This design was run with modified .lib files in place of the original ASAP7 PDK's. Gate delays, capacitances and power were changed (see the excerpt below), so these are not the results of the original ASAP7. The PDK's .lef, .gds and wire RC files are unchanged.

===== src/rtl/qpu_lsu_ctrl_mb.sv =====
// Multi-bank LSU controller: routes AGU commands to address-interleaved DTCM banks
// and retires write-backs in issue order through a small tag FIFO.
module qpu_lsu_ctrl_mb #(
  parameter int XLEN    = 32,
  parameter int ADDR_W  = 32,
  parameter int ITAG_W  = 4,
  parameter int DTCM_AW = 16,
  parameter int NBANK   = 2,
  parameter int OUTS    = 4
) (
  input  logic                                          clk,
  input  logic                                          rst,
  output logic                                          lsu_ctrl_active,
  input  logic                                          agu_icb_cmd_valid,
  output logic                                          agu_icb_cmd_ready,
  input  logic [ADDR_W-1:0]                             agu_icb_cmd_addr,
  input  logic                                          agu_icb_cmd_read,
  input  logic [1:0]                                    agu_icb_cmd_size,
  input  logic [XLEN-1:0]                               agu_icb_cmd_wdata,
  input  logic [XLEN/8-1:0]                             agu_icb_cmd_wmask,
  input  logic [ITAG_W-1:0]                             agu_icb_cmd_itag,
  output logic [NBANK-1:0]                              dtcm_icb_cmd_valid,
  input  logic [NBANK-1:0]                              dtcm_icb_cmd_ready,
  output logic [DTCM_AW-$clog2(XLEN/8)-$clog2(NBANK)-1:0] dtcm_icb_cmd_addr,
  output logic                                          dtcm_icb_cmd_read,
  output logic [XLEN-1:0]                               dtcm_icb_cmd_wdata,
  output logic [XLEN/8-1:0]                             dtcm_icb_cmd_wmask,
  input  logic [NBANK-1:0]                              dtcm_icb_rsp_valid,
  output logic [NBANK-1:0]                              dtcm_icb_rsp_ready,
  input  logic [NBANK*XLEN-1:0]                         dtcm_icb_rsp_rdata,
  output logic                                          lsu_o_valid,
  input  logic                                          lsu_o_ready,
  output logic [XLEN-1:0]                               lsu_o_wbck_wdat,
  output logic [ITAG_W-1:0]                             lsu_o_wbck_itag,
  output logic [ADDR_W-1:0]                             lsu_o_cmt_badaddr,
  output logic                                          lsu_o_cmt_ld,
  output logic                                          lsu_o_cmt_st,
  output logic                                          lsu_o_cmt_misalgn
);

  localparam int LB = $clog2(XLEN/8);
  localparam int BW = $clog2(NBANK);
  localparam int PW = (OUTS > 1) ? $clog2(OUTS) : 1;
  localparam int CW = $clog2(OUTS + 1);

  logic              r_fRead [OUTS];
  logic              r_fMis  [OUTS];
  logic [BW-1:0]     r_fSel  [OUTS];
  logic [ITAG_W-1:0] r_fItag [OUTS];
  logic [ADDR_W-1:0] r_fAddr [OUTS];

  logic [PW-1:0] r_wrPtr;
  logic [PW-1:0] r_rdPtr;
  logic [CW-1:0] r_count;

  logic            w_mis;
  logic [BW-1:0]   w_sel;
  logic            w_hasHead;
  logic            w_headRead;
  logic            w_headMis;
  logic [BW-1:0]   w_headSel;
  logic            w_push;
  logic            w_pop;
  logic            w_room;
  logic [XLEN-1:0] w_rdata [NBANK];

  function automatic logic [PW-1:0] nextPtr(input logic [PW-1:0] p);
    return (p == PW'(OUTS - 1)) ? '0 : p + PW'(1);
  endfunction

  assign w_sel = agu_icb_cmd_addr[LB+BW-1:LB];
  assign w_mis = ((agu_icb_cmd_size == 2'd1) & agu_icb_cmd_addr[0])
               | ((agu_icb_cmd_size == 2'd2) & (agu_icb_cmd_addr[1:0] != 2'b00))
               |  (agu_icb_cmd_size == 2'd3);

  assign w_hasHead  = (r_count != '0);
  assign w_headRead = r_fRead[r_rdPtr];
  assign w_headMis  = r_fMis[r_rdPtr];
  assign w_headSel  = r_fSel[r_rdPtr];

  assign lsu_o_valid = w_hasHead & (w_headMis | dtcm_icb_rsp_valid[w_headSel]);
  assign w_pop       = lsu_o_valid & lsu_o_ready;
  // A pop in this cycle frees a slot, so a full FIFO can still accept a command.
  assign w_room      = (r_count < CW'(OUTS)) | w_pop;

  assign agu_icb_cmd_ready = w_room & (w_mis | dtcm_icb_cmd_ready[w_sel]);
  assign w_push            = agu_icb_cmd_valid & agu_icb_cmd_ready;
  assign lsu_ctrl_active   = agu_icb_cmd_valid | w_hasHead;

  assign dtcm_icb_cmd_addr  = agu_icb_cmd_addr[DTCM_AW-1:LB+BW];
  assign dtcm_icb_cmd_read  = agu_icb_cmd_read;
  assign dtcm_icb_cmd_wdata = agu_icb_cmd_wdata;
  assign dtcm_icb_cmd_wmask = agu_icb_cmd_wmask;

  always_comb begin
    dtcm_icb_cmd_valid = '0;
    dtcm_icb_rsp_ready = '0;
    for (int b = 0; b < NBANK; b++) begin
      w_rdata[b] = dtcm_icb_rsp_rdata[b*XLEN +: XLEN];
      dtcm_icb_cmd_valid[b] = agu_icb_cmd_valid & w_room & ~w_mis & (w_sel == BW'(b));
    end
    // Only the head's bank may hand over its response; others stall in place.
    if (w_hasHead & ~w_headMis) begin
      dtcm_icb_rsp_ready[w_headSel] = lsu_o_ready;
    end
  end

  assign lsu_o_wbck_wdat   = (w_hasHead & w_headRead & ~w_headMis) ? w_rdata[w_headSel] : '0;
  assign lsu_o_wbck_itag   = w_hasHead ? r_fItag[r_rdPtr] : '0;
  assign lsu_o_cmt_badaddr = w_hasHead ? r_fAddr[r_rdPtr] : '0;
  assign lsu_o_cmt_ld      = w_hasHead & w_headRead;
  assign lsu_o_cmt_st      = w_hasHead & ~w_headRead;
  assign lsu_o_cmt_misalgn = w_hasHead & w_headMis;

  always_ff @(posedge clk) begin
    if (w_push) begin
      r_fRead[r_wrPtr] <= agu_icb_cmd_read;
      r_fMis[r_wrPtr]  <= w_mis;
      r_fSel[r_wrPtr]  <= w_sel;
      r_fItag[r_wrPtr] <= agu_icb_cmd_itag;
      r_fAddr[r_wrPtr] <= agu_icb_cmd_addr;
    end
  end

  always_ff @(posedge clk) begin
    if (rst) begin
      r_wrPtr <= '0;
      r_rdPtr <= '0;
      r_count <= '0;
    end else begin
      if (w_push) r_wrPtr <= nextPtr(r_wrPtr);
      if (w_pop)  r_rdPtr <= nextPtr(r_rdPtr);
      case ({w_push, w_pop})
        2'b10:   r_count <= r_count + CW'(1);
        2'b01:   r_count <= r_count - CW'(1);
        default: r_count <= r_count;
      endcase
    end
  end

endmodule


===== config.mk =====
export PLATFORM = asap7
export DESIGN_NAME = qpu_lsu_ctrl_mb
export DESIGN_NICKNAME = d
export VERILOG_FILES = /design/src/rtl/qpu_lsu_ctrl_mb.sv
export SDC_FILE = /design/constraint.sdc
export NUM_CORES = 1
export LEC_CHECK = 0
export ABC_AREA = 1
export BC_NLDM_LIB_FILES = /design/modified/asap7sc7p5t_AO_RVT_FF_nldm_211120.lib /design/modified/asap7sc7p5t_INVBUF_RVT_FF_nldm_220122.lib /design/modified/asap7sc7p5t_OA_RVT_FF_nldm_211120.lib /design/modified/asap7sc7p5t_SIMPLE_RVT_FF_nldm_211120.lib /design/modified/asap7sc7p5t_SEQ_RVT_FF_nldm_220123.lib
export BUFFER_PORTS_ARGS = -buffer_cell BUFx4_ASAP7_75t_R
export CORE_MARGIN = 1
export CORE_UTILIZATION = 54
export CORNER = BC
export DETAILED_ROUTE_END_ITERATION = 6
export GPL_TIMING_DRIVEN = 0
export HOLD_SLACK_MARGIN = 8.0
export PLACE_DENSITY = 0.83
export SETUP_SLACK_MARGIN = 2.0
export SYNTH_ARGS = -nofsm -noshare
export SYNTH_HDL_FRONTEND = slang
export SYNTH_SLANG_ARGS = --single-unit
export TNS_END_PERCENT = 5

===== constraint.sdc =====
# times in ps, capacitances in fF
create_clock -name clk -period 375 [get_ports clk]
set_input_delay 37.5 -clock clk [delete_from_list [all_inputs] [get_ports clk]]
set_output_delay 37.5 -clock clk [all_outputs]
set_load 10 [all_outputs]

===== asap7_excerpts/config.mk =====
# From asap7/config.mk (excerpt)
# The design's config.mk overrides what is set with ?=.
export DONT_USE_CELLS          = *x1p*_ASAP7* *xp*_ASAP7*
export DONT_USE_CELLS          += SDF* ICG*
export IO_PLACER_H             ?= M4
export IO_PLACER_V             ?= M5
export PLACE_DENSITY ?= 0.60
export MIN_ROUTING_LAYER       ?= M2
export MIN_CLK_ROUTING_LAYER   ?= M4
export MAX_ROUTING_LAYER       ?= M7

===== asap7_excerpts/tech.lef =====
# From asap7/lef/asap7_tech_1x_201209.lef (excerpt)
LAYER M1
  TYPE ROUTING ;
  DIRECTION VERTICAL ;
  PITCH 0.036 ;
  WIDTH 0.018 ;
END M1
LAYER M2
  TYPE ROUTING ;
  DIRECTION HORIZONTAL ;
  WIDTH 0.018 ;
  PITCH 0.045 0.036 ;
END M2
LAYER M3
  TYPE ROUTING ;
  DIRECTION VERTICAL ;
  PITCH 0.036 ;
  WIDTH 0.018 ;
END M3
LAYER M4
  TYPE ROUTING ;
  DIRECTION HORIZONTAL ;
  PITCH 0.048 ;
  WIDTH 0.024 ;
END M4
LAYER M5
  TYPE ROUTING ;
  DIRECTION VERTICAL ;
  PITCH 0.048 ;
  WIDTH 0.024 ;
END M5
LAYER M6
  TYPE ROUTING ;
  DIRECTION HORIZONTAL ;
  PITCH 0.064 ;
  WIDTH 0.032 ;
END M6
LAYER M7
  TYPE ROUTING ;
  DIRECTION VERTICAL ;
  PITCH 0.064 ;
  WIDTH 0.032 ;
  TYPE ROUTING ;
  DIRECTION VERTICAL ;
END M7
# From asap7/lef/asap7sc7p5t_28_R_1x_220121a.lef (excerpt)
SITE asap7sc7p5t
  CLASS CORE ;
  SIZE 0.054 BY 0.270 ;
END asap7sc7p5t

===== asap7_excerpts/setRC.tcl =====
# From asap7/setRC.tcl (excerpt)
# Resistance in kohm and capacitance in fF, per um of wire. Final timing uses extracted values instead.
set_layer_rc -layer M2 -resistance 4.62311E-02 -capacitance 1.84542E-01
set_layer_rc -layer M3 -resistance 3.63251E-02 -capacitance 1.53955E-01
set_layer_rc -layer M4 -resistance 2.03083E-02 -capacitance 1.89434E-01
set_layer_rc -layer M5 -resistance 1.93005E-02 -capacitance 1.71593E-01
set_layer_rc -layer M6 -resistance 1.18619E-02 -capacitance 1.76146E-01
set_layer_rc -layer M7 -resistance 1.25311E-02 -capacitance 1.47030E-01
set_wire_rc -signal -resistance 3.23151E-02 -capacitance 1.73323E-01
set_wire_rc -clock -resistance 5.13971E-02 -capacitance 1.44549E-01

===== asap7_excerpts/modified/cells.lib =====
/* modified .lib: these are not the original PDK's values */
/* Excerpt of the modified library that the flow read. It holds, for a selection of cell families,
   the type with the most total area after synthesis (run 1). Some cells of the worst setup path
   after layout (run 1) are included. Delay tables are given for some arcs of that path, cut to the
   rows and columns near its slews and loads. The other tables are samples, cut to their first index
   points. Units and nominal conditions, the same in each file, are given once. Other cells,
   attributes and tables are omitted. */
/* /design/modified/asap7sc7p5t_AO_RVT_FF_nldm_211120.lib (modified) */
library (asap7sc7p5t_AO_RVT_FF_nldm_211120) {
  delay_model : table_lookup;
  capacitive_load_unit (1,ff);
  leakage_power_unit : "1pW";
  time_unit : "1ps";
  voltage_unit : "1V";
  nom_voltage : 0.77;
  lu_table_template (delay_template_7x7_x1) {
    variable_1 : input_net_transition;
    variable_2 : total_output_net_capacitance;
  }
  power_lut_template (power_template_7x7_x1) {
    variable_1 : input_transition_time;
    variable_2 : total_output_net_capacitance;
  }
  cell (AO21x1_ASAP7_75t_R) {
    area : 0.08748;
    leakage_power () {
      value : 175.512;
    }
    pin (Y) {
      direction : output;
      function : "(A1 * A2) + (B)";
      internal_power () {
        related_pin : "B";
        when : "(!A1 * !A2)";
        rise_power (power_template_7x7_x1) {
          index_1 ("5, 10, 20");
          index_2 ("0.72, 1.44, 2.88");
          values ( \
            "0.18809, 0.196939, 0.204613", \
            "0.179059, 0.18634, 0.194283", \
            "0.173771, 0.180371, 0.188759" \
          );
        }
      }
    }
    pin (A1) {
      direction : input;
      capacitance : 0.688209;
    }
    pin (A2) {
      direction : input;
      capacitance : 0.703932;
    }
    pin (B) {
      direction : input;
      capacitance : 0.704254;
    }
  }
  cell (AOI21x1_ASAP7_75t_R) {
    area : 0.11664;
    pin (Y) {
      direction : output;
      function : "(!A1 * !B) + (!A2 * !B)";
      timing () {
        related_pin : "A2";
        timing_sense : negative_unate;
        timing_type : combinational;
        cell_rise (delay_template_7x7_x1) {
          index_1 ("20, 40, 80");
          index_2 ("1.44, 2.88, 5.76");
          values ( \
            "15.9564, 20.9536, 30.1788", \
            "19.7858, 25.6006, 35.9044", \
            "25.4324, 32.7084, 45.0336" \
          );
        }
      }
    }
    pin (A1) {
      direction : input;
      capacitance : 1.37617;
    }
    pin (A2) {
      direction : input;
      capacitance : 1.20964;
    }
    pin (B) {
      direction : input;
      capacitance : 1.3782;
    }
  }
}
/* /design/modified/asap7sc7p5t_INVBUF_RVT_FF_nldm_220122.lib (modified) */
library (asap7sc7p5t_INVBUF_RVT_FF_nldm_211120) {
  lu_table_template (delay_template_7x7_x1) {
    variable_1 : input_net_transition;
    variable_2 : total_output_net_capacitance;
  }
  cell (BUFx2_ASAP7_75t_R) {
    area : 0.0729;
    leakage_power () {
      value : 153.952;
    }
    pin (Y) {
      direction : output;
      function : "A";
    }
    pin (A) {
      direction : input;
      capacitance : 0.582812;
    }
  }
  cell (BUFx6f_ASAP7_75t_R) {
    area : 0.1458;
    pin (Y) {
      direction : output;
      function : "A";
      timing () {
        related_pin : "A";
        timing_sense : positive_unate;
        timing_type : combinational;
        cell_rise (delay_template_7x7_x1) {
          index_1 ("5, 10, 20, 40");
          index_2 ("5.76, 11.52");
          values ( \
            "13.5222, 16.6066", \
            "15.1676, 18.2252", \
            "17.8501, 20.9209", \
            "21.5473, 24.6951" \
          );
        }
      }
    }
    pin (A) {
      direction : input;
      capacitance : 1.34649;
    }
  }
  cell (INVx1_ASAP7_75t_R) {
    area : 0.04374;
    leakage_power () {
      value : 53.4906;
    }
    pin (Y) {
      direction : output;
      function : "!A";
    }
    pin (A) {
      direction : input;
      capacitance : 0.758925;
    }
  }
  cell (INVx2_ASAP7_75t_R) {
    area : 0.05832;
    pin (Y) {
      direction : output;
      function : "!A";
      timing () {
        related_pin : "A";
        timing_sense : negative_unate;
        timing_type : combinational;
        cell_rise (delay_template_7x7_x1) {
          index_1 ("20, 40, 80");
          index_2 ("1.44, 2.88, 5.76");
          values ( \
            "10.3237, 14.0786, 19.7986", \
            "13.7225, 18.6889, 26.4501", \
            "18.4281, 25.2052, 35.5414" \
          );
        }
      }
    }
    pin (A) {
      direction : input;
      capacitance : 1.4657;
    }
  }
}
/* /design/modified/asap7sc7p5t_OA_RVT_FF_nldm_211120.lib (modified) */
library (asap7sc7p5t_OA_RVT_FF_nldm_211120) {
  lu_table_template (delay_template_7x7_x1) {
    variable_1 : input_net_transition;
    variable_2 : total_output_net_capacitance;
  }
  power_lut_template (power_template_7x7_x1) {
    variable_1 : input_transition_time;
    variable_2 : total_output_net_capacitance;
  }
  cell (OA21x2_ASAP7_75t_R) {
    area : 0.10206;
    leakage_power () {
      value : 152.727;
    }
    pin (Y) {
      direction : output;
      function : "(A1 * B) + (A2 * B)";
      internal_power () {
        related_pin : "B";
        when : "(!A1 * A2)";
        rise_power (power_template_7x7_x1) {
          index_1 ("5, 10, 20");
          index_2 ("1.44, 2.88");
          values ( \
            "0.30954, 0.323865", \
            "0.301129, 0.314503", \
            "0.294349, 0.303919" \
          );
        }
      }
    }
    pin (A1) {
      direction : input;
      capacitance : 0.612173;
    }
    pin (A2) {
      direction : input;
      capacitance : 0.642005;
    }
    pin (B) {
      direction : input;
      capacitance : 0.629958;
    }
  }
  cell (OAI21x1_ASAP7_75t_R) {
    area : 0.11664;
    pin (Y) {
      direction : output;
      function : "(!A1 * !A2) + (!B)";
      timing () {
        related_pin : "A1";
        timing_sense : negative_unate;
        timing_type : combinational;
        cell_rise (delay_template_7x7_x1) {
          index_1 ("20, 40");
          index_2 ("0.72, 1.44");
          values ( \
            "16.1822, 19.4246", \
            "20.9309, 25.1483" \
          );
        }
      }
    }
    pin (A1) {
      direction : input;
      capacitance : 1.22682;
    }
    pin (A2) {
      direction : input;
      capacitance : 1.06813;
    }
    pin (B) {
      direction : input;
      capacitance : 1.3651;
    }
  }
}
/* /design/modified/asap7sc7p5t_SIMPLE_RVT_FF_nldm_211120.lib (modified) */
library (asap7sc7p5t_SIMPLE_RVT_FF_nldm_250407) {
  lu_table_template (delay_template_7x7) {
    variable_1 : input_net_transition;
    variable_2 : total_output_net_capacitance;
  }
  cell (AND3x1_ASAP7_75t_R) {
    area : 0.08748;
    cell_leakage_power : 107.685;
    leakage_power () {
      value : 107.685;
    }
    pin (Y) {
      direction : output;
      function : "(A * B * C)";
      timing () {
        related_pin : "B";
        timing_sense : positive_unate;
        timing_type : combinational;
        cell_rise (delay_template_7x7) {
          index_1 ("20, 40");
          index_2 ("1.44, 2.88, 5.76");
          values ( \
            "30.8451, 37.0477, 48.1663", \
            "34.6963, 41.0407, 52.3994" \
          );
        }
      }
    }
    pin (A) {
      direction : input;
      capacitance : 0.509591;
    }
    pin (B) {
      direction : input;
      capacitance : 0.477709;
    }
    pin (C) {
      direction : input;
      capacitance : 0.503425;
    }
  }
  cell (NAND2x1_ASAP7_75t_R) {
    area : 0.08748;
    cell_leakage_power : 157.729;
    leakage_power () {
      value : 157.729;
    }
    pin (Y) {
      direction : output;
      function : "(!A) + (!B)";
    }
    pin (A) {
      direction : input;
      capacitance : 0.906343;
    }
    pin (B) {
      direction : input;
      capacitance : 0.907662;
    }
  }
  cell (NAND2x2_ASAP7_75t_R) {
    area : 0.1458;
    pin (Y) {
      direction : output;
      function : "(!A) + (!B)";
      timing () {
        related_pin : "A";
        timing_sense : negative_unate;
        timing_type : combinational;
        cell_fall (delay_template_7x7) {
          index_1 ("10, 20, 40");
          index_2 ("2.88, 5.76, 11.52");
          values ( \
            "10.6044, 14.5083, 22.1562", \
            "12.3509, 16.7966, 24.7382", \
            "14.7221, 20.0634, 29.1292" \
          );
        }
      }
    }
    pin (A) {
      direction : input;
      capacitance : 1.76324;
    }
    pin (B) {
      direction : input;
      capacitance : 1.86628;
    }
  }
  cell (NOR2x1_ASAP7_75t_R) {
    area : 0.08748;
    cell_leakage_power : 64.6808;
    leakage_power () {
      value : 64.6808;
    }
    pin (Y) {
      direction : output;
      function : "(!A * !B)";
      timing () {
        related_pin : "A";
        timing_sense : negative_unate;
        timing_type : combinational;
        cell_fall (delay_template_7x7) {
          index_1 ("5, 10, 20");
          index_2 ("1.44, 2.88");
          values ( \
            "10.1511, 14.1455", \
            "11.9209, 15.9391", \
            "15.1412, 19.5853" \
          );
        }
      }
    }
    pin (A) {
      direction : input;
      capacitance : 1.02407;
    }
    pin (B) {
      direction : input;
      capacitance : 1.03794;
    }
  }
  cell (OR5x1_ASAP7_75t_R) {
    area : 0.11664;
    cell_leakage_power : 101.643;
    leakage_power () {
      value : 101.643;
    }
    pin (Y) {
      direction : output;
      function : "(A) + (B) + (C) + (D) + (E)";
      timing () {
        related_pin : "A";
        timing_sense : positive_unate;
        timing_type : combinational;
        cell_rise (delay_template_7x7) {
          index_1 ("5, 10, 20");
          index_2 ("0.72, 1.44, 2.88");
          values ( \
            "13.0505, 15.3822, 19.6135", \
            "14.7042, 17.0356, 21.2771", \
            "17.4398, 19.7961, 24.0546" \
          );
        }
      }
    }
    pin (A) {
      direction : input;
      capacitance : 0.499259;
    }
    pin (B) {
      direction : input;
      capacitance : 0.459781;
    }
    pin (C) {
      direction : input;
      capacitance : 0.458017;
    }
    pin (D) {
      direction : input;
      capacitance : 0.458374;
    }
    pin (E) {
      direction : input;
      capacitance : 0.494251;
    }
  }
}
/* /design/modified/asap7sc7p5t_SEQ_RVT_FF_nldm_220123.lib (modified) */
library (asap7sc7p5t_SEQ_RVT_FF_nldm_220123) {
  lu_table_template (delay_template_7x7) {
    variable_1 : input_net_transition;
    variable_2 : total_output_net_capacitance;
  }
  power_lut_template (passive_power_template_7x1) {
    variable_1 : input_transition_time;
  }
  cell (DFFHQNx1_ASAP7_75t_R) {
    area : 0.2916;
    leakage_power () {
      value : 235.089;
    }
    pin (QN) {
      direction : output;
      function : "IQN";
    }
    pin (CLK) {
      direction : input;
      capacitance : 0.52723;
      internal_power () {
        when : "(!D * !QN)";
        fall_power (passive_power_template_7x1) {
          index_1 ("5, 10, 20");
          values ( \
            "0.832129, 0.825412, 0.819434" \
          );
        }
      }
    }
    pin (D) {
      direction : input;
      capacitance : 0.627563;
    }
    ff (IQN,IQNN) {
      clocked_on : "CLK";
      next_state : "!D";
    }
  }
  cell (DFFHQNx2_ASAP7_75t_R) {
    area : 0.30618;
    pin (QN) {
      direction : output;
      function : "IQN";
      timing () {
        related_pin : "CLK";
        timing_sense : non_unate;
        timing_type : rising_edge;
        cell_fall (delay_template_7x7) {
          index_1 ("10, 20, 40");
          index_2 ("1.44, 2.88, 5.76, 11.52");
          values ( \
            "48.9155, 53.734, 61.4322, 72.985", \
            "52.1418, 56.9595, 64.6569, 76.2104", \
            "56.809, 61.6228, 69.3154, 80.8671" \
          );
        }
      }
    }
    pin (CLK) {
      direction : input;
      capacitance : 0.527179;
    }
    pin (D) {
      direction : input;
      capacitance : 0.627769;
    }
    ff (IQN,IQNN) {
      clocked_on : "CLK";
      next_state : "!D";
    }
  }
}

# results with the modified .lib
# Use of the excerpt's cells after synthesis (run 1)

Instances and area:

| cell type                     | number | area (um2) |
|---|---|---|
| DFFHQNx1                      | 161    | 46.948 |
| AO21x1                        | 178    | 15.571 |
| OA21x2                        | 152    | 15.513 |
| NAND2x1                       | 164    | 14.347 |
| BUFx2                         | 107    | 7.800 |
| AND3x1                        | 70     | 6.124 |
| AOI21x1                       | 43     | 5.016 |
| NOR2x1                        | 29     | 2.537 |
| INVx1                         | 23     | 1.006 |
| OAI21x1                       | 8      | 0.933 |
| BUFx6f                        | 5      | 0.729 |
| NAND2x2                       | 5      | 0.729 |
| INVx2                         | 2      | 0.117 |
| OR5x1                         | 1      | 0.117 |
| types not in the excerpt (10) | 38     | 4.403 |
| total                         | 986    | 121.889 |

# Cell delays on the worst setup path of the routed design (run 1)

Extracted parasitics: loads include the wires, and delays are computed at the effective capacitance, not at the whole load.

Path kind: register to output
Launch clock arrival: 65.8 ps

Arc by arc:

| cell type | timing arc | transitions | input wire delay (ps) | input slew (ps) | load (fF) | arc delay (ps) |
|---|---|---|---|---|---|---|
| DFFHQNx2  | CLK->QN    | rise->fall  | 0.0                   | 14.2            | 4.95      | 60.1 |
| INVx2     | A->Y       | fall->rise  | 1.0                   | 33.3            | 2.43      | 15.6 |
| BUFx6f    | A->Y       | rise->rise  | 0.2                   | 19.2            | 10.44     | 19.2 |
| NOR2x1    | A->Y       | rise->fall  | 0.5                   | 16.2            | 1.77      | 14.9 |
| NAND2x2   | A->Y       | fall->rise  | 0.1                   | 17.2            | 5.72      | 22.7 |
| NAND2x2   | A->Y       | rise->fall  | 1.1                   | 31.2            | 5.55      | 18.1 |
| OAI21x1   | A1->Y      | fall->rise  | 0.5                   | 26.5            | 1.14      | 19.8 |
| OAI21x1   | A2->Y      | rise->fall  | 0.1                   | 23.2            | 2.60      | 18.1 |
| AOI21x1   | A2->Y      | fall->rise  | 0.5                   | 29.1            | 1.79      | 19.0 |
| AND3x1    | B->Y       | rise->rise  | 0.1                   | 25.0            | 1.50      | 32.0 |
| BUFx6f    | A->Y       | rise->rise  | 0.2                   | 19.4            | 10.38     | 19.4 |

Arrival time: 330.6 ps
Data required time: 337.5 ps
Setup slack: 6.9 ps

# results with the modified .lib
==> results of run 1 <==
kinds of logic after synthesis:
kind of cell	after synthesis
AOI/OAI and AO/OA	382
DFF	161
and+or+nand+nor	289
buffers and inverters	154
final cells by class:
cell class	count	area share, %
Clock buffer	19	2.44
Clock inverter	13	0.818
Sequential cell	161	29.3
Timing Repair Buffer	307	18.5
Inverter	26	0.772
Tap cell	110	2.00
Buffer	127	6.38
Multi-Input combinational cell	671	39.8
flip-flops by register name, summed over array words and instances, names as in the netlist, named ones only:
name	flops
r_count	3
r_fRead	4
r_wrPtr	2
r_fItag	16
r_rdPtr	2
r_fMis	4
r_fAddr	128
final timing paths:
kind,from,to,slack [ps],depth (start not counted)
max reg2reg,flop,r_fItag[1][3],13,13
min,agu_icb_cmd_addr[7],r_fAddr[3][7],11,3
min reg2reg,r_wrPtr[1],r_wrPtr[1],55,1
max,flop,dtcm_icb_cmd_valid[0],7,10
metal layers:
metal | global-route usage [%] | up-vias | routed length (um)
M1 | - | 3931 | -
M2 | 28.6 | 5302 | 1090
M3 | 24.6 | 698 | 1390
M4 | 4.01 | 193 | 350
M5 | 3.72 | 0 | 169
M6 | 0 | 0 | 0
M7 | 0 | - | 0
stage by stage:
stage	hold slack [ps]	instance area, um2
floorplan	47.3	122
global placement	53.9	149
detailed placement	54.5	149
CTS	8.02	159
global route	8.03	161
finish	10.8	161
synth_stat cells:
| cell | number |
|---|---|
| AND2x2 | 5 |
| AND3x1 | 70 |
| AO21x1 | 178 |
| AOI211x1 | 1 |
| AOI21x1 | 43 |
| BUFx2 | 107 |
| BUFx3 | 12 |
| BUFx4f | 4 |
| BUFx6f | 5 |
| DFFHQNx1 | 161 |
| INVx1 | 23 |
| INVx2 | 2 |
| INVx3 | 1 |
| NAND2x1 | 164 |
| NAND2x2 | 5 |
| NAND3x1 | 2 |
| NOR2x1 | 29 |
| NOR2x2 | 5 |
| NOR3x1 | 6 |
| OA21x2 | 152 |
| OAI21x1 | 8 |
| OR2x2 | 1 |
| OR4x1 | 1 |
| OR5x1 | 1 |
repair_timing:
action,CTS,global route
setup buffers,8,4
setup endpoints to repair,39,158
hold endpoints to repair,153,16
pin swaps,4,9
resized for setup,24,15
hold buffers,50,8
worst register-to-register path: stages, from the launching register on:
cell      delay [ps]
DFFHQNx2          60
INVx2             17
BUFx3             18
OAI21x1           15
NOR2x2            16
NOR3x1            20
NOR2x1            16
AOI21x1           21
OAI21x1           30
NOR2x2            28
NAND2x2           26
BUFx3             27
BUFx3             27
OA21x2            30
power groups by stage:
| stage | Clock (mW) | Sequential [mW] | Combinational, mW |
|---|---|---|---|
| after global routing | 0.643 | 1.28 | 1.76 |
| after CTS | 0.623 | 1.27 | 1.70 |
| after floorplan | 0 | 1.28 | 1.36 |
| after global placement | 0 | 1.29 | 1.66 |
| final | 0.622 | 1.27 | 1.72 |
| after detailed placement | 0 | 1.30 | 1.67 |
==> flow_summary.json, run 1 <==
{
  "timing.critical_path.arrival_ps": 331,
  "finish.net_count": 1458,
  "synthCells": 986,
  "cts_tree": "built",
  "register_area_um2": 47.0,
  "power-per-cell-area_nw_per_um2": 22500,
  "worst_case_vdd_ir_drop_mv": 7.20,
  "drt_first_pass_iters": 4,
  "fraction_of_the_mapped_netlist_area_in_compound_gates_pct": 30.5,
  "detail-route-antenna-nets": 0,
  "place.detailed.hpwl_um": 2180,
  "worst_slack_at_placement_ps": -2.13,
  "dp_cells": 1333,
  "final-max-slew-violation-count": 0,
  "wire_length_of_the_first_global_routing_pass_um": 4640,
  "share_of_the_synthesized_area_in_the_top_cell_type_pct": 38.5,
  "outcome": "finished clean",
  "fin_crit_ps": 368,
  "worstMarginPinSlew_ps": 64.7,
  "layout.filler_cells": 1158,
  "grt_setup_unrepaired": "yes",
  "grt_overflow_total": 0,
  "yosysWarningCount": 1,
  "critical_path_buf_inv_count": 3,
  "vias": 10100,
  "cts.sink_count": 161,
  "multi_input_comb_area_um2": 63.9,
  "worstPathMaxFanout": 10,
  "post-layout-total-power_mw": 3.61,
  "power_frac_clock_pct": 17.2,
  "track_usage_pct": 12.4,
  "synth_cell_type_count": 24,
  "fp.dieArea_um2": 290,
  "route.detailed.drc": 0,
  "boundary_pin_count": 275,
  "combinationalPowerShare_pct": 47.5,
  "cts-root-to-sink-buffers": 2,
  "cp_cell_instances": "INVx2, BUFx6f, NOR2x1, NAND2x2, NAND2x2, OAI21x1, OAI21x1, AOI21x1, AND3x1, BUFx6f",
  "power.share.sequential_pct": 35.2,
  "clkLatencyLatePin_ps": 66,
  "p_leak_nw": 185,
  "setup.worst_path.start_class": "flop",
  "crit_type": "reg2out",
  "place.port_buffers": 237,
  "dieWidth_um": 17.0,
  "synthSimpleGateAreaFrac_pct": 21.7,
  "postLayoutCoreUtil_pct": 72.3,
  "cell_class_contributing_the_biggest_share_of_worst_path_delay": "simple AND/OR/NAND/NOR gates",
  "drv_cap": 0,
  "routed_via_density": 7.06,
  "required_worst_endpoint_ps": 338,
  "hold_path.class": "in2reg",
  "synth.avg_cell_area_um2": 0.124,
  "synth-xor-area-share_pct": 0,
  "die_y_um": 17.0,
  "synth_area_um2": 122,
  "grt_pass1_vias": 9529,
  "drt-initial-drc-count": 136,
  "cpMaxStageDelayCell": "DFFHQNx2",
  "worst_setup_hold_path_clk_slew_ps": 15,
  "cpPeakStageDelay_ps": 60,
  "routedWlPerCell_um": 2.09,
  "most_common_library_cell_in_the_layout_ignoring_fill_and_taps": "BUFx4",
  "fmax_ghz": 2.72,
  "critPathCaptureType": "primary output",
  "report.final.hold_viol_count": 0,
  "layout.cells.most_common_list": "BUFx4 (226), AO21x1 (178), NAND2x1 (161), DFFHQNx1 (160), BUFx2 (154)",
  "synth_comb_area_leader": "compound AO/OA/AOI/OAI gates",
  "layout_setup_ws_ps": 6.86,
  "setup-tns-final_ps": 0,
  "placeable_core_area_um2": 222,
  "synthAdderAreaFrac_pct": 0,
  "diodes": 0,
  "seq_area_frac_synth_pct": 38.5,
  "share_of_final_layout_standard_cells_stronger_than_drive_strength_1_pct": 48.6,
  "gp_congestion": 0.560,
  "grt_max_degree": 17,
  "yosysTopAreaCell": "DFFHQNx1",
  "fin_worst_skew_ps": 3.85,
  "synth.net_count": 1133,
  "setup_violations": 0,
  "starting_utilization_of_the_core_area_pct": 54.9,
  "instances_no_fill": 1434,
  "yosys_register_bits": 161,
  "period_share_pct": 98.2,
  "worst_slew_margin_rel_pct": 79.8,
  "clk_tree_root_cell": "BUFx4",
  "synthTopCellsByArea": "DFFHQNx1 (39%), AO21x1 (13%), OA21x2 (13%)",
  "synthToLayoutAreaGrowth_pct": 31.7,
  "cts-buffers-inserted": 17,
  "cts_max_level": 4,
  "num_rows": 55,
  "power.net_switching_mw": 1.21,
  "wirelength_um": 3000,
  "switching_share_pct": 33.5,
  "internal_power_mw": 2.40
}
(Power assumes the default switching activity.)
==> inputs of run 2 (changes only) <==
--- a/config.mk
+++ b/config.mk
@@ -11,10 +11,11 @@
 export CORE_MARGIN = 1
 export CORE_UTILIZATION = 54
 export CORNER = BC
+export CTS_CLUSTER_DIAMETER = 20
 export DETAILED_ROUTE_END_ITERATION = 6
 export GPL_TIMING_DRIVEN = 0
 export HOLD_SLACK_MARGIN = 8.0
-export PLACE_DENSITY = 0.83
+export PLACE_DENSITY = 0.94
 export SETUP_SLACK_MARGIN = 2.0
 export SYNTH_ARGS = -nofsm -noshare
 export SYNTH_HDL_FRONTEND = slang
# results with the modified .lib
==> flow_summary.json, run 2 (synthesized netlist as in run 1, its figures left out) <==
{
  "outcome": "finished clean",
  "fmax_ghz": 2.72,
  "routedWlPerCell_um": 2.14,
  "required_worst_endpoint_ps": 338,
  "clkLatencyLatePin_ps": 67,
  "largest_register_ffs": 128,
  "cts_tree": "built",
  "num_rows": 55,
  "report.final.hold_viol_count": 0,
  "worst_slew_margin_rel_pct": 80.3,
  "grt_max_degree": 17,
  "p_leak_nw": 189,
  "drv_cap": 0,
  "synthToLayoutAreaGrowth_pct": 31.9,
  "starting_utilization_of_the_core_area_pct": 54.9,
  "cts_max_level": 4,
  "worstPathMaxFanout": 10,
  "cts-buffers-inserted": 17,
  "clk_tree_root_cell": "BUFx4",
  "cts-root-to-sink-buffers": 2,
  "vias": 10100,
  "crit_type": "reg2out",
  "most_common_library_cell_in_the_layout_ignoring_fill_and_taps": "BUFx4",
  "drt_first_pass_iters": 4,
  "wire_length_of_the_first_global_routing_pass_um": 4660,
  "cts.sink_count": 161,
  "largest-register": "r_fAddr",
  "layout.filler_cells": 985,
  "hold_path.class": "in2reg",
  "grt_setup_unrepaired": "yes",
  "worst_setup_hold_path_clk_slew_ps": 15,
  "power-per-cell-area_nw_per_um2": 22900,
  "dieWidth_um": 17.0,
  "internal_power_mw": 2.48,
  "final-max-slew-violation-count": 0,
  "timing.critical_path.arrival_ps": 330,
  "layout.cells.most_common_list": "BUFx4 (206), AO21x1 (178), NAND2x1 (161), DFFHQNx1 (160), OA21x2 (152)",
  "layout_top_registers": "r_fAddr: 128 flops, r_fItag: 16 flops",
  "routed_via_density": 7.08,
  "critPathCaptureType": "primary output",
  "grt_overflow_total": 0,
  "holdWs_ps": 9.65,
  "gp_congestion": 0.557,
  "grt_pass1_vias": 9628,
  "track_usage_pct": 12.4,
  "switching_share_pct": 32.7,
  "setup.worst_path.start_class": "flop",
  "placeable_core_area_um2": 222,
  "drt-initial-drc-count": 130,
  "boundary_pin_count": 275,
  "detail-route-antenna-nets": 0,
  "fin_worst_skew_ps": 4.92,
  "fp.dieArea_um2": 290,
  "worst_case_vdd_ir_drop_mv": 6.34,
  "diodes": 0,
  "route.detailed.drc": 0,
  "power.net_switching_mw": 1.21,
  "place.detailed.hpwl_um": 2180,
  "finish.net_count": 1448,
  "power.share.sequential_pct": 34.6,
  "worstMarginPinSlew_ps": 63.1,
  "postLayoutCoreUtil_pct": 72.4,
  "die_y_um": 17.0,
  "combinationalPowerShare_pct": 46.8,
  "share_of_final_layout_standard_cells_stronger_than_drive_strength_1_pct": 48.2,
  "fin_crit_ps": 367,
  "place.port_buffers": 237,
  "period_share_pct": 97.9,
  "setup_violations": 0,
  "power_frac_clock_pct": 18.6,
  "wirelength_um": 3050
}
run 2: changes by cell type in the layout (fill, tap and decap cells not counted):
cell          delta
BUFx5            +5
BUFx12f          +1
INVx3            +1
INVx4            -3
BUFx24           +2
BUFx2           -12
INVx5            +1
BUFx6f           +1
INVx2            -1
INVx6            -1
BUFx4           -20
BUFx3            +1
CKINVDCx5p33     -1
BUFx4f          +16
run 2: critical path, stage by stage, from the launching register on:
cell and delay (ps):
DFFHQNx2 59, INVx3 16, BUFx6f 20, NOR2x1 15, NAND2x2 18, BUFx6f 17
BUFx2 21, AND3x1 30, AO21x1 15, AND3x1 26, BUFx4f 22
run 2: timing repair:
action                                  in CTS  in global routing
hold buffers                                39                  0
resized for setup                           45                 17
pin swaps                                    4                 18
endpoints found under the hold margin      153                  0
setup buffers                                7                 14
endpoints found under the setup margin      37                128
run 2: routing by layer:
layer,vias up,GRT usage [%],routed length (um)
M1,3911,-,-
M5,2,4.26,170
M4,190,3.85,420
M3,789,25.2,1450
M2,5193,27.5,1010
M7,-,0,0
M6,0,0,0
run 2: power by group through the flow:
stage / Clock (mW) / Combinational [mW] / Sequential, mW
finish: 0.686 / 1.73 / 1.27
global route: 0.705 / 1.77 / 1.28
CTS: 0.685 / 1.70 / 1.27
detailed placement: 0 / 1.67 / 1.30
global placement: 0 / 1.66 / 1.29
floorplan: 0 / 1.36 / 1.28
run 2: stage by stage:
step                      setup WS, ps  power, mW  instance area [um2]  instances  TNS, ps
final                             7.71       3.69                  161       1424        0
after detailed placement         0.670       2.96                  149       1333        0
after CTS                         2.07       3.66                  159       1411        0
after global placement            5.71       2.95                  149       1333        0
after floorplan                   33.8       2.65                  122        986        0
after global routing             -2.16       3.76                  161       1424    -27.5
run 2: worst paths after layout:
path	start	endpoint	slack [ps]	cells past startpoint
max	flop	lsu_o_wbck_wdat[27]	8	10
min	agu_icb_cmd_addr[14]	r_fAddr[2][14]	10	3
max reg2reg	flop	r_fAddr[1][30]	19	15
min reg2reg	r_count[0]	r_count[0]	55	2
run 2: area by class of cell:
cell class / count / area (um2) / area share (%)
Buffer: 127 / 10.3 / 6.41
Clock buffer: 23 / 4.94 / 3.07
Clock inverter: 9 / 0.714 / 0.444
Inverter: 26 / 1.25 / 0.780
Multi-Input combinational cell: 671 / 63.9 / 39.8
Sequential cell: 161 / 47.0 / 29.2
Tap cell: 110 / 3.21 / 1.99
Timing Repair Buffer: 297 / 29.5 / 18.3
==> inputs of run 3 (changes only) <==
--- a/config.mk
+++ b/config.mk
@@ -8,6 +8,7 @@
 export ABC_AREA = 1
 export BC_NLDM_LIB_FILES = /design/modified/asap7sc7p5t_AO_RVT_FF_nldm_211120.lib /design/modified/asap7sc7p5t_INVBUF_RVT_FF_nldm_220122.lib /design/modified/asap7sc7p5t_OA_RVT_FF_nldm_211120.lib /design/modified/asap7sc7p5t_SIMPLE_RVT_FF_nldm_211120.lib /design/modified/asap7sc7p5t_SEQ_RVT_FF_nldm_220123.lib
 export BUFFER_PORTS_ARGS = -buffer_cell BUFx4_ASAP7_75t_R
+export CORE_ASPECT_RATIO = 1.2
 export CORE_MARGIN = 1
 export CORE_UTILIZATION = 54
 export CORNER = BC
# results with the modified .lib
==> flow_summary.json, run 3 (synthesized netlist as in run 1, its figures left out) <==
{
  "clkLatencyLatePin_ps": 65,
  "place.port_buffers": 237,
  "holdCritStartpoint": "agu_icb_cmd_addr[10]",
  "layout_top_registers": "r_fAddr: 128 flops, r_fItag: 16 flops",
  "grt_pass1_vias": 9477,
  "setup_violations": 0,
  "cts_max_level": 4,
  "p_leak_nw": 185,
  "period_share_pct": 97.6,
  "starting_utilization_of_the_core_area_pct": 55.1,
  "largest-register": "r_fAddr",
  "placeable_core_area_um2": 221,
  "finalInstanceArea_um2": 160,
  "drv_cap": 0,
  "place.detailed.hpwl_um": 2250,
  "clk_tree_root_cell": "BUFx4",
  "power-per-cell-area_nw_per_um2": 22700,
  "wire_length_of_the_first_global_routing_pass_um": 4670,
  "outcome": "finished clean",
  "wl_m3_um": 1470,
  "drt_first_pass_iters": 4,
  "drt-initial-drc-count": 146,
  "crit_type": "reg2out",
  "post-layout-total-power_mw": 3.64,
  "largest_register_ffs": 128,
  "die_y_um": 18.5,
  "m4RoutedLength_um": 427,
  "grt_setup_unrepaired": "yes",
  "layout.cells.most_common_list": "BUFx4 (226), AO21x1 (178), NAND2x1 (161), DFFHQNx1 (160), OA21x2 (152)",
  "share_of_final_layout_standard_cells_stronger_than_drive_strength_1_pct": 48.2,
  "critPathCaptureType": "primary output",
  "holdWs_ps": 9.82,
  "gp_congestion": 0.556,
  "timing.critical_path.arrival_ps": 328,
  "finish.net_count": 1446,
  "worst_slew_margin_rel_pct": 79.1,
  "setup.worst_path.start_class": "flop",
  "cts-root-to-sink-buffers": 2,
  "wirelength_um": 3040,
  "detail-route-antenna-nets": 0,
  "dieWidth_um": 15.7,
  "final-max-slew-violation-count": 0,
  "routedWlPerCell_um": 2.12,
  "worst_case_vdd_ir_drop_mv": 6.49,
  "most_common_library_cell_in_the_layout_ignoring_fill_and_taps": "BUFx4",
  "placedInstanceArea_um2": 150,
  "worst_setup_hold_path_clk_slew_ps": 14,
  "boundary_pin_count": 275,
  "fmax_ghz": 2.73,
  "grt_overflow_total": 0,
  "num_rows": 60,
  "report.final.hold_viol_count": 0,
  "worstMarginPinSlew_ps": 66.8,
  "grt_max_degree": 17,
  "route.detailed.drc": 0,
  "track_usage_pct": 12.4,
  "required_worst_endpoint_ps": 338,
  "synthToLayoutAreaGrowth_pct": 31.3,
  "routed_via_density": 6.92,
  "worstPathMaxFanout": 10,
  "fin_worst_skew_ps": 3.69,
  "hold_path.class": "in2reg",
  "fp.dieArea_um2": 290,
  "diodes": 0,
  "cts.sink_count": 161,
  "routedLengthm2_um": 1010,
  "fin_crit_ps": 366,
  "vias": 9910,
  "cts-buffers-inserted": 17,
  "cts_tree": "built"
}
run 3: layout make-up:
cell class / count / area, um2
tap: 120 / 3.50
fill: 1039 / 61.2
timing repair buffer: 294 / 28.8
clock inverter: 7 / 0.496
inverter: 26 / 1.24
buffer: 128 / 10.2
clock buffer: 25 / 4.81
multi-input combinational: 671 / 64.0
sequential: 161 / 47.0
run 3: report_power, final:
group | internal (mW) | total (mW) | switching [mW]
registers | 1.14 | 1.27 | 0.135
logic | 0.919 | 1.72 | 0.799
clock network | 0.393 | 0.645 | 0.252
run 3: path summary, 6_finish.rpt:
path / to / slack (ps) / cells after the start
max: lsu_o_wbck_wdat[26] / 9 / 8
min: r_fAddr[0][10] / 10 / 3
max reg2reg: r_fRead[1] / 18 / 15
min reg2reg: r_count[0] / 55 / 2
run 3: per-stage QoR:
step / setup TNS, ps / util, % / instances / worst slack, ps
2_1_floorplan: 0 / - / 986 / 33.8
5_1_grt: -11.1 / 72.3 / 1432 / -3.52
3_5_place_dp: -4.72 / 67.6 / 1343 / -0.964
3_3_place_gp: 0 / 67.6 / 1343 / 4.34
6_report: 0 / 72.3 / 1432 / 9.09
4_1_cts: 0 / 71.7 / 1421 / 2.88
run 3: what timing repair did:
item	CTS	global route
resized for setup	13	23
setup endpoints to repair	46	153
pin swaps	6	10
hold buffers	39	0
setup buffers	7	11
hold endpoints to repair	153	0
run 3: critical path, cell delays in order, from the launching register on:
cell	delay (ps)
DFFHQNx2	57
BUFx3	28
AO21x1	25
AO21x1	20
AND2x2	24
NOR2x1	21
BUFx2	28
AND3x1	28
BUFx4	27
run 3: layer usage:
| layer | track usage [%] | part of all wire (%) | vias up |
|---|---|---|---|
| M1 | - | - | 3907 |
| M2 | 26.6 | 33 | 5113 |
| M3 | 26.1 | 49 | 756 |
| M4 | 3.98 | 14 | 134 |
| M5 | 3.75 | 4.2 | 0 |
| M6 | 0 | 0 | 0 |
| M7 | 0 | 0 | - |
